File: src/rtl/fano_sync_pkg.sv
// Shared constants for the request/acknowledge synchroniser wrapper:
// FSM state encoding and default parameter values.
package fano_sync_pkg;
  localparam logic [1:0] ST_IDLE  = 2'd0;
  localparam logic [1:0] ST_START = 2'd1;
  localparam logic [1:0] ST_RUN   = 2'd2;
  localparam logic [1:0] ST_ACK   = 2'd3;

  localparam int DEF_CNT_W   = 4;
  localparam int DEF_TMO_W   = 16;
  localparam int DEF_TMO_VAL = 50000;
endpackage

File: src/rtl/sync_req_ctrl_if.sv
// Control bundle between the synchroniser/decoder wrapper and sync_req_ctrl.
interface sync_req_ctrl_if
  import fano_sync_pkg::*;
#(
  parameter int CNT_W = DEF_CNT_W
);
  logic             i_req_tgl;
  logic             i_done;
  logic             i_clr;
  logic             o_start;
  logic             o_ack_tgl;
  logic [CNT_W-1:0] o_pending;
  logic             o_overflow;
  logic             o_timeout;

  modport master (
    output i_req_tgl, i_done, i_clr,
    input  o_start, o_ack_tgl, o_pending, o_overflow, o_timeout
  );

  modport slave (
    input  i_req_tgl, i_done, i_clr,
    output o_start, o_ack_tgl, o_pending, o_overflow, o_timeout
  );
endinterface

File: src/rtl/sync_req_ctrl_tgl_edge_det.sv
// Toggle-to-event converter. The first clock after reset only captures the
// input level, so a toggle line that is already high never fakes an event.
module tgl_edge_det (
  input  logic i_clk,
  input  logic i_rst_n,
  input  logic i_tgl,
  output logic o_event
);
  logic req_d_q, req_d_d;
  logic primed_q, primed_d;

  always_comb begin
    req_d_d  = i_tgl;
    primed_d = 1'b1;
  end

  always_ff @(posedge i_clk or negedge i_rst_n) begin
    if (!i_rst_n) begin
      req_d_q  <= 1'b0;
      primed_q <= 1'b0;
    end else begin
      req_d_q  <= req_d_d;
      primed_q <= primed_d;
    end
  end

  assign o_event = primed_q & (i_tgl ^ req_d_q);
endmodule

File: src/rtl/sync_req_ctrl.sv
// Destination-domain request controller: queues toggle requests, issues
// decoder start pulses, waits for done/timeout and returns a toggle ack.
module sync_req_ctrl
  import fano_sync_pkg::*;
#(
  parameter int CNT_W   = DEF_CNT_W,
  parameter int TMO_W   = DEF_TMO_W,
  parameter int TMO_VAL = DEF_TMO_VAL
) (
  input  logic            i_clk,
  input  logic            i_rst_n,
  sync_req_ctrl_if.slave  bus
);
  localparam logic [CNT_W-1:0] CNT_MAX  = '1;
  localparam logic [TMO_W-1:0] TMO_LAST = TMO_W'(TMO_VAL - 1);

  logic [1:0]       state_q, state_d;
  logic [CNT_W-1:0] pending_q, pending_d;
  logic [TMO_W-1:0] tmo_cnt_q, tmo_cnt_d;
  logic             ovf_q, ovf_d, ovf_set;
  logic             start_q, start_d;
  logic             timeout_q, timeout_d;
  logic             ack_q, ack_d;
  logic             evt, dec;

  tgl_edge_det u_req_edge (
    .i_clk   (i_clk),
    .i_rst_n (i_rst_n),
    .i_tgl   (bus.i_req_tgl),
    .o_event (evt)
  );

  assign dec = (state_q == ST_IDLE) && (pending_q != '0);

  // Simultaneous enqueue and dequeue cancel; a full queue drops the event.
  always_comb begin
    pending_d = pending_q;
    ovf_set   = 1'b0;
    if (evt && !dec) begin
      if (pending_q == CNT_MAX) ovf_set = 1'b1;
      else                      pending_d = pending_q + 1'b1;
    end else if (!evt && dec) begin
      pending_d = pending_q - 1'b1;
    end
    ovf_d = ovf_set | (ovf_q & ~bus.i_clr);
  end

  // Pulse outputs are registered alongside the state they belong to.
  always_comb begin
    state_d   = state_q;
    tmo_cnt_d = tmo_cnt_q;
    start_d   = 1'b0;
    timeout_d = 1'b0;
    ack_d     = ack_q;
    case (state_q)
      ST_IDLE: if (dec) begin
        state_d = ST_START;
        start_d = 1'b1;
      end
      ST_START: begin
        state_d   = ST_RUN;
        tmo_cnt_d = '0;
      end
      ST_RUN: begin
        if (bus.i_done) begin
          state_d = ST_ACK;
        end else if (tmo_cnt_q == TMO_LAST) begin
          state_d   = ST_ACK;
          timeout_d = 1'b1;
        end else begin
          tmo_cnt_d = tmo_cnt_q + 1'b1;
        end
      end
      ST_ACK: begin
        state_d = ST_IDLE;
        ack_d   = ~ack_q;
      end
    endcase
  end

  always_ff @(posedge i_clk or negedge i_rst_n) begin
    if (!i_rst_n) begin
      state_q   <= ST_IDLE;
      pending_q <= '0;
      tmo_cnt_q <= '0;
      ovf_q     <= 1'b0;
      start_q   <= 1'b0;
      timeout_q <= 1'b0;
      ack_q     <= 1'b0;
    end else begin
      state_q   <= state_d;
      pending_q <= pending_d;
      tmo_cnt_q <= tmo_cnt_d;
      ovf_q     <= ovf_d;
      start_q   <= start_d;
      timeout_q <= timeout_d;
      ack_q     <= ack_d;
    end
  end

  assign bus.o_start    = start_q;
  assign bus.o_timeout  = timeout_q;
  assign bus.o_ack_tgl  = ack_q;
  assign bus.o_pending  = pending_q;
  assign bus.o_overflow = ovf_q;
endmodule
File: src/flat_wrapper.sv
// flat-port wrapper written by rule: the top's interface ports become plain ports
module sync_req_ctrl_flat import fano_sync_pkg::*;
#(
  parameter int CNT_W   = DEF_CNT_W,
  parameter int TMO_W   = DEF_TMO_W,
  parameter int TMO_VAL = DEF_TMO_VAL
)
  (i_clk, i_rst_n, bus_i_req_tgl, bus_i_done, bus_i_clr, bus_o_start, bus_o_ack_tgl, bus_o_pending, bus_o_overflow, bus_o_timeout);
  sync_req_ctrl_if #(.CNT_W(CNT_W)) bus_i ();
  input  logic i_clk;
  input  logic i_rst_n;
  input wire logic [$bits(bus_i.i_req_tgl)-1:0] bus_i_req_tgl;
  input wire logic [$bits(bus_i.i_done)-1:0] bus_i_done;
  input wire logic [$bits(bus_i.i_clr)-1:0] bus_i_clr;
  output wire logic [$bits(bus_i.o_start)-1:0] bus_o_start;
  output wire logic [$bits(bus_i.o_ack_tgl)-1:0] bus_o_ack_tgl;
  output wire logic [$bits(bus_i.o_pending)-1:0] bus_o_pending;
  output wire logic [$bits(bus_i.o_overflow)-1:0] bus_o_overflow;
  output wire logic [$bits(bus_i.o_timeout)-1:0] bus_o_timeout;
  assign bus_i.i_req_tgl = bus_i_req_tgl;
  assign bus_i.i_done = bus_i_done;
  assign bus_i.i_clr = bus_i_clr;
  assign bus_o_start = bus_i.o_start;
  assign bus_o_ack_tgl = bus_i.o_ack_tgl;
  assign bus_o_pending = bus_i.o_pending;
  assign bus_o_overflow = bus_i.o_overflow;
  assign bus_o_timeout = bus_i.o_timeout;
  sync_req_ctrl #(.CNT_W(CNT_W), .TMO_W(TMO_W), .TMO_VAL(TMO_VAL)) u_core (.i_clk(i_clk), .i_rst_n(i_rst_n), .bus(bus_i));
endmodule
File: config.mk
export PLATFORM = ihp-sg13g2
export DESIGN_NAME = sync_req_ctrl_flat
export DESIGN_NICKNAME = d
export VERILOG_FILES = /design/src/rtl/fano_sync_pkg.sv /design/src/rtl/sync_req_ctrl_if.sv /design/src/rtl/sync_req_ctrl_tgl_edge_det.sv /design/src/rtl/sync_req_ctrl.sv /design/src/flat_wrapper.sv
export SDC_FILE = /design/constraint.sdc
export NUM_CORES = 1
export LEC_CHECK = 0
export ABC_AREA = 0
export BUFFER_PORTS_ARGS = -buffer_cell sg13g2_buf_2
export CAP_MARGIN = 30
export CORE_MARGIN = 20
export CORE_UTILIZATION = 59
export DETAILED_ROUTE_END_ITERATION = 12
export GPL_TIMING_DRIVEN = 0
export PLACE_DENSITY = 0.89
export SYNTH_ARGS = -nofsm -noshare
export SYNTH_HDL_FRONTEND = slang
export SYNTH_SLANG_ARGS = --single-unit
File: constraint.sdc
create_clock -name i_clk -period 1.55 [get_ports i_clk]
set_input_delay 0.2325 -clock i_clk [delete_from_list [all_inputs] [get_ports i_clk]]
set_output_delay 0.2325 -clock i_clk [all_outputs]
set_load 0.005 [all_outputs]
==> flow_summary.ini, run 1 <==
[sta]
hold_viol = 0
fanout_violations = 0
tightest_slew_ps = 337.3
worst_clock_skew_ps = 10.90
rsz0062_at_grt = no
fmax_mhz = 686.4
drv_slew = 0
setup_viol = 0
post-route-period-util = 0.9399
final.min_clock_period_ps = 1457
slew_headroom = 0.8655
fin_ws_ps = 93.15
hold_slack_ps = 129.2

[floorplan]
die_h_microns = 109.4
core-area_sq_mm = 0.004442
num_tap_cells = 0
dieArea_sq_mm = 0.01196
ioPinCount = 13
fp.dieW_microns = 109.4
num_rows = 17
start_util = 0.6389

[cts]
cts.sinks = 28
clock_latency_ps = 220
root_buffer = buf_2
clock_path_buffers = 2
cts_buffers = 5
cts_setup_buffers = 0
htree_levels = 2
cts_tree = built
path_clk_slew_ps = 80

[pwr]
power_mw = 1.900
peakVddDrop_uv = 6240
p_leak_nw = 97.28
power_density_mw_per_mm2 = 612.1

[route]
wl_metal2_mm = 2.494
vias = 1383
detail-route-antenna-nets = 0
drc_errors = 0
viasPerCell = 6.649
wl_per_cell_microns = 23.24
wl_metal3_mm = 2.134
wl_metal4_microns = 200
drtIter0Drc = 78
routed_wl_mm = 4.833
drt-pass1-iter-count = 4

[synthesis]
yosysTopAreaCellShare = 0.4834
synth_area_leaders = dfrbpq_1 (48%), o21ai_1 (6.4%), nor2_1 (5.1%), mux2_1 (4.5%), a21oi_1 (3.5%)
syn_inst = 177
yosysWarnings = 1
syn_area_per_cell_sq_um = 16.03
yosysSeqAreaShare = 0.4834
synth_top_flop_cell = dfrbpq_1
synth_top_area_cell = dfrbpq_1
synth.most_common_cell = dfrbpq_1
synth_cell_type_count = 30
mappedNetlistArea_sq_mm = 0.002838
post_synth_most_frequent_cells = dfrbpq_1 (28), nor2_1 (20), o21ai_1 (20)
synth_fp_nets = 182
postSynthRegisterBits = 28

[layout]
seq_area_sq_mm = 0.001372
fin_cells = 208
diodes = 0
drive_above_1_share = 0.1250
largest_reg_flops = 16
fill_cells = 215
multi_input_area_sq_mm = 0.001310
nets = 215
top_register = u_core.tmo_cnt_q
fin_util = 0.6989
area_growth_pct = 9.399

[global_routing]
grt_util_all_layers = 0.05865
grt_pass1_vias = 1375
grt_max_degree = 9
grt_pass1_wl_mm = 8.092
grt_overflow = 0
antenna_found_initial = 0

[outcome]
outcome = completed

[critical_path]
cp-end-kind = register
cp-start-kind = register
cp_max_fo = 8
worstPathCellList = buf_2, buf_2, nand2b_1, buf_2, buf_2, or4_1, buf_4, buf_2, nor3_2, mux2_1
cpPeakStageDelay_ps = 210
worst_ep_arrival_time_ps = 1570
worst_path_most_repeated_cell = buf_2
worst_path_max_delay_cell = or4_1
critPathKind = reg -> reg
crit_required_ps = 1660

[worst_hold_path]
hold_path.class = in -> reg

[place]
io_buffer_count = 11
dp_cells = 203
dp_hpwl_mm = 3.681
gp_congestion = 0.4798
dp_slack_ps = -38.15

[flow_run]
maxCapViolations = 0
[what timing repair did]
action | in CTS | in global routing
cloned | 0 | 0
hold buffers | 0 | 0
gates resized for setup | 3 | 2
endpoints found under the setup margin | 4 | 4
pin swaps | 0 | 1
[final timing paths]
path / start / end / slack (ps) / cells after the start
worst max register to register: u_core.state_q[1]$_DFFE_PN0P_ / u_core.tmo_cnt_q[14]$_DFFE_PN0P_ / 90 / 10
worst min register to register: u_core.bus.o_overflow$_DFF_PN0_ / u_core.bus.o_overflow$_DFF_PN0_ / 310 / 2
max in group asynchronous: i_rst_n / u_core.bus.o_timeout$_DFF_PN0_ / 930 / 3
worst min-delay path: bus_i_req_tgl / u_core.u_req_edge.req_d_q$_DFF_PN0_ / 130 / 1
worst max-delay path: u_core.state_q[1]$_DFFE_PN0P_ / u_core.tmo_cnt_q[14]$_DFFE_PN0P_ / 90 / 10
min in group asynchronous: i_rst_n / u_core.bus.o_pending[3]$_DFFE_PN0P_ / 520 / 3
[stage by stage]
step	instance area (sq um)	TNS [ps]
floorplan	2838	0
global route	3104	0
detailed placement	3046	-38.15
global placement	2938	0
CTS	3097	0
finish	3104	0
[power breakdown]
part	switching, mW	internal, mW	total, mW
Clock	0.142	0.0651	0.208
Sequential	0.0348	1.12	1.15
Combinational	0.305	0.234	0.538
Total	0.482	1.42	1.90
[critical path: cells and delay by family (launching register included)]
kind,cells,cell delay [ps]
and+or+nand+nor,3,400
DFF,1,190
buffers and inverters,6,600
muxes,1,180
[kinds of logic (layout without fill, tap and decap cells)]
logic type,Yosys count,count (layout),synth area share
simple gates,77,77,0.2641
compound gates,35,35,0.1170
flops,28,28,0.4834
buf+inv,22,53,0.05243
xor+xnor,7,7,0.03581
mux,7,7,0.04476
other cells,1,1,0.002558
[final cells by class]
cell class	count	share of cell area
plain buffers	9	0.02513
clock buffers	5	0.01461
inverters	13	0.02279
multi-input cells	126	0.4220
flip-flops and latches	28	0.4418
tie cells	1	0.002338
repair buffers	26	0.07130
[per-layer routing]
layer	up-vias	track usage	part of all wire
Metal5	-	0	0.00083
Metal4	2	0	0.041
Metal3	56	0.09137	0.44
Metal2	622	0.1509	0.52
Metal1	703	-	-
[cell usage in the layout (no fill, tap or decap), types with 2 or more instances in the layout]
| cell | Yosys | final |
|---|---|---|
| nand4_1 | 7 | 7 |
| and3_1 | 2 | 2 |
| nor2_1 | 20 | 20 |
| nand3_1 | 4 | 4 |
| a221oi_1 | 2 | 2 |
| inv_1 | 13 | 13 |
| nor2b_1 | 3 | 3 |
| dfrbpq_1 | 28 | 28 |
| nor3_1 | 5 | 5 |
| nand2_1 | 6 | 6 |
| o21ai_1 | 20 | 20 |
| and2_1 | 3 | 3 |
| buf_2 | 3 | 22 |
| xnor2_1 | 5 | 5 |
| mux2_1 | 7 | 7 |
| xor2_1 | 2 | 2 |
| buf_4 | 1 | 2 |
| or2_1 | 4 | 4 |
| or3_1 | 6 | 6 |
| nand3b_1 | 4 | 4 |
| buf_1 | 5 | 16 |
| nand2b_1 | 3 | 3 |
| a21oi_1 | 11 | 11 |
| nor4_1 | 6 | 6 |
| a22oi_1 | 2 | 2 |
Power figures use the tool's default switching activity.
==> inputs of run 2 (changes only) <==
==> constraint.sdc (replaced) <==
create_clock -name i_clk -period 1.5 [get_ports i_clk]
set_input_delay 0.225 -clock i_clk [delete_from_list [all_inputs] [get_ports i_clk]]
set_output_delay 0.225 -clock i_clk [all_outputs]
set_load 0.005 [all_outputs]
==> flow_summary.ini, run 2 (same netlist as run 1, synthesis figures left out) <==
[outcome]
outcome = completed

[cts]
cts.sinks = 28
cts_tree = built
cts_buffers = 5
holdBufCountCts = 0
htree_levels = 2
root_buffer = buf_2
clock_path_buffers = 2
clock_latency_ps = 220
path_clk_slew_ps = 80

[pwr]
p_leak_nw = 96.78
power_mw = 1.974
power_density_mw_per_mm2 = 633.8
peakVddDrop_uv = 5503

[sta]
final.min_clock_period_ps = 1425
hold_viol = 0
setup_viol = 0
tightest_slew_ps = 335.7
post-route-period-util = 0.9503
fin_ws_ps = 74.52
slew_headroom = 0.8661
fmax_mhz = 701.5
drv_slew = 0
fanout_violations = 0
final.setup.tns_ps = 0
worst_clock_skew_ps = 10.53
rsz0062_at_grt = no
hold_slack_ps = 120.4

[critical_path]
worst_ep_arrival_time_ps = 1540
r2r-start = u_core.state_q[0]$_DFFE_PN0P_
cp-end-kind = register
critPathKind = reg -> reg
r2r_slack_ps = 70
cp-start-kind = register
crit_required_ps = 1610
cp_max_fo = 8
worstSetupStartpoint = u_core.state_q[0]$_DFFE_PN0P_
cp-endpoint = u_core.tmo_cnt_q[14]$_DFFE_PN0P_
timing.rr.end = u_core.tmo_cnt_q[14]$_DFFE_PN0P_
reg2reg_depth = 10

[route]
drtIter0Drc = 79
drc_errors = 0
routed_wl_mm = 4.836
drt-pass1-iter-count = 4
detail-route-antenna-nets = 0
vias = 1388
wl_per_cell_microns = 23.25
viasPerCell = 6.673

[layout]
fill_cells = 215
largest_reg_flops = 16
fin_util = 0.7014
layout_commonest_cell = dfrbpq_1
final_area_sq_mm = 0.003115
fin_cells = 208
drive_above_1_share = 0.1250
area_growth_pct = 9.782
layout_common_cells = dfrbpq_1 (28), buf_2 (20), nor2_1 (20), o21ai_1 (20), buf_1 (16)
nets = 215
diodes = 0
top_register = u_core.tmo_cnt_q

[global_routing]
grt_pass1_wl_mm = 8.092
grt_util_all_layers = 0.05865
grt_pass1_vias = 1375
antenna_found_initial = 0
grt_overflow = 0
grt_max_degree = 9

[floorplan]
fp.dieW_microns = 109.4
dieArea_sq_mm = 0.01196
num_rows = 17
start_util = 0.6389
ioPinCount = 13
die_h_microns = 109.4
num_tap_cells = 0
core-area_sq_mm = 0.004442

[place]
io_buffer_count = 11
dp_slack_ps = -88.15
gp_congestion = 0.4798
dp_hpwl_mm = 3.681
dp_cells = 203
placed_area_sq_mm = 0.003046

[worst_hold_path]
hold_path.class = in -> reg

[flow_run]
maxCapViolations = 0
-- run 2: cell count changes in the layout (fill, tap and decap cells not counted) --
cell,before,now
buf_2,22,20
buf_4,2,4
-- run 2: worst min-delay path by stage --
stage	startpoint	endpoint	cells past startpoint
5_1_grt	bus_i_req_tgl	u_core.u_req_edge.req_d_q$_DFF_PN0_	1
6_report	bus_i_req_tgl	u_core.u_req_edge.req_d_q$_DFF_PN0_	1
4_1_cts	bus_i_req_tgl	u_core.u_req_edge.req_d_q$_DFF_PN0_	1
2_1_floorplan	bus_i_req_tgl	u_core.u_req_edge.req_d_q$_DFF_PN0_	0
3_5_place_dp	u_core.bus.o_overflow$_DFF_PN0_	u_core.bus.o_overflow$_DFF_PN0_	2
3_3_place_gp	u_core.bus.o_ack_tgl$_DFFE_PN0P_	u_core.bus.o_ack_tgl$_DFFE_PN0P_	1
-- run 2: per-layer routing --
metal	vias up	share of wire	wire length [microns]	global-route usage
Metal3	47	0.44	2124	0.09137
Metal5	-	0.0019	9	0
Metal4	2	0.036	175	0
Metal2	636	0.52	2527	0.1509
Metal1	703	-	-	-
-- run 2: worst max-delay path: stages (launching register included) --
cell      delay [ps]
dfrbpq_1         190
buf_2             80
buf_4             90
nand2b_1          90
buf_2             90
buf_2            110
or4_1            210
buf_4             90
buf_4             90
nor3_2           110
mux2_1           180
-- run 2: final cells by class --
class | count | area [sq um] | area share
clock buffer | 5 | 45.36 | 0.01456
inverter | 13 | 70.76 | 0.02271
multi-input combinational | 126 | 1310 | 0.4205
sequential | 28 | 1372 | 0.4403
buffer | 9 | 78.02 | 0.02504
timing repair buffer | 26 | 232.2 | 0.07455
tie | 1 | 7.258 | 0.002330
-- run 2: where the power goes --
part           internal [mW]  total (mW)  switching, mW
Combinational          0.247       0.567          0.319
Sequential              1.16        1.19         0.0362
Clock                 0.0673       0.215          0.148
Total                   1.47        1.97          0.503
-- run 2: timing repair --
action / 4_1_cts / 5_1_grt
setup endpoints to repair: 5 / 5
resized for setup: 4 / 3
setup buffers: 0 / 0
pin swaps: 0 / 1
==> inputs of run 3 (changes only) <==
--- a/config.mk
+++ b/config.mk
@@ -6,7 +6,7 @@
 export NUM_CORES = 1
 export LEC_CHECK = 0
 export ABC_AREA = 0
-export BUFFER_PORTS_ARGS = -buffer_cell sg13g2_buf_2
+export BUFFER_PORTS_ARGS = -buffer_cell sg13g2_buf_4
 export CAP_MARGIN = 30
 export CORE_MARGIN = 20
 export CORE_UTILIZATION = 59
==> flow_summary.ini, run 3 (same netlist as run 1, synthesis figures left out) <==
[critical_path]
reg2reg_depth = 10
cp_top_family = buffers and inverters
r2r_slack_ps = 70
cp-endpoint = u_core.tmo_cnt_q[14]$_DFFE_PN0P_
cp-end-kind = register
critPathKind = reg -> reg
cp.depth = 10
worstPathCellList = buf_2, buf_2, nand2b_1, buf_2, buf_4, or4_1, buf_4, buf_4, nor3_2, mux2_1
cp-start-kind = register
worst_path_max_delay_cell = or4_1
r2r-start = u_core.state_q[0]$_DFFE_PN0P_
worst_ep_arrival_time_ps = 1530
cp_max_fo = 8
worstSetupStartpoint = u_core.state_q[0]$_DFFE_PN0P_
crit_required_ps = 1600
timing.rr.end = u_core.tmo_cnt_q[14]$_DFFE_PN0P_
cpPeakStageDelay_ps = 200
cp_num_buf_inv = 6

[floorplan]
core-area_sq_mm = 0.004442
num_rows = 17
dieArea_sq_mm = 0.01196
ioPinCount = 13
fp.dieW_microns = 109.4
num_tap_cells = 0
start_util = 0.6389
die_h_microns = 109.4

[cts]
path_clk_slew_ps = 80
cts_buffers = 5
clock_latency_ps = 210
cts.sinks = 28
cts_setup_buffers = 0
cts_tree = built
clock_path_buffers = 2
root_buffer = buf_2
htree_levels = 2

[flow_run]
maxCapViolations = 0

[global_routing]
grt_pass1_wl_mm = 7.884
grt_util_all_layers = 0.05694
grt_max_degree = 9
grt_pass1_vias = 1334
grt_overflow = 0
antenna_found_initial = 0

[route]
routed_wl_mm = 4.799
wl_per_cell_microns = 23.18
viasPerCell = 6.551
drtIter0Drc = 93
drt-pass1-iter-count = 4
drc_errors = 0
detail-route-antenna-nets = 0
vias = 1356

[layout]
area_growth_pct = 11.45
largest_reg_flops = 16
final_area_sq_mm = 0.003163
fin_cells = 207
layout_common_cells = dfrbpq_1 (28), nor2_1 (20), o21ai_1 (20), buf_1 (15), buf_4 (14)
diodes = 0
drive_above_1_share = 0.1256
seq_area_sq_mm = 0.001372
fill_cells = 200
top_register = u_core.tmo_cnt_q
fin_util = 0.7120
nets = 214
multi_input_area_sq_mm = 0.001310
layout_commonest_cell = dfrbpq_1

[place]
gp_congestion = 0.4897
dp_slack_ps = -101.4
dp_hpwl_mm = 3.671
dp_cells = 202
placed_area_sq_mm = 0.003099
io_buffer_count = 11

[worst_hold_path]
hold_path.class = in -> reg

[sta]
fanout_violations = 0
final.min_clock_period_ps = 1431
final.setup.tns_ps = 0
hold_viol = 0
drv_slew = 0
post-route-period-util = 0.9541
fin_ws_ps = 68.86
slew_headroom = 0.8537
tightest_slew_ps = 366.9
fmax_mhz = 698.7
worst_clock_skew_ps = 3.889
setup_viol = 0
hold_slack_ps = 108.4
rsz0062_at_grt = no

[pwr]
p_leak_nw = 97.40
peakVddDrop_uv = 3653
power_mw = 1.996
power_density_mw_per_mm2 = 631.1

[outcome]
outcome = completed
## run 3: cell count changes in the layout (fill, tap and decap cells not counted)
cell   previous run  this run
buf_4             4        14
buf_2            20        10
buf_1            16        15
## run 3: what timing repair did
action	CTS	global route
hold buffers	0	0
gates resized for setup	4	2
pin swaps	0	1
setup endpoints to repair	7	4
## run 3: worst min path at each step
stage,startpoint,to,cells past startpoint
2_1_floorplan,bus_i_req_tgl,u_core.u_req_edge.req_d_q$_DFF_PN0_,0
3_3_place_gp,u_core.bus.o_ack_tgl$_DFFE_PN0P_,u_core.bus.o_ack_tgl$_DFFE_PN0P_,1
3_5_place_dp,u_core.bus.o_ack_tgl$_DFFE_PN0P_,u_core.bus.o_ack_tgl$_DFFE_PN0P_,1
4_1_cts,bus_i_req_tgl,u_core.u_req_edge.req_d_q$_DFF_PN0_,1
5_1_grt,bus_i_req_tgl,u_core.u_req_edge.req_d_q$_DFF_PN0_,1
6_report,bus_i_req_tgl,u_core.u_req_edge.req_d_q$_DFF_PN0_,1
## run 3: cell type report
type | instances | area share
sequential | 28 | 0.4337
multi-input combinational | 126 | 0.4142
timing repair buffer | 25 | 0.08835
buffer | 9 | 0.02467
inverter | 13 | 0.02238
clock buffer | 5 | 0.01434
tie | 1 | 0.002295
## run 3: report_power, final
group | internal, mW | switching (mW) | total, mW
logic | 0.269 | 0.318 | 0.586
registers | 1.16 | 0.0391 | 1.20
clock network | 0.0673 | 0.146 | 0.214
total | 1.49 | 0.503 | 2.00
## run 3: layer usage
layer,global-route usage,vias to the layer above,routed length (microns)
Metal5,0,-,0
Metal4,0,0,138
Metal3,0.08365,32,2041
Metal2,0.1533,623,2619
Metal1,-,701,-
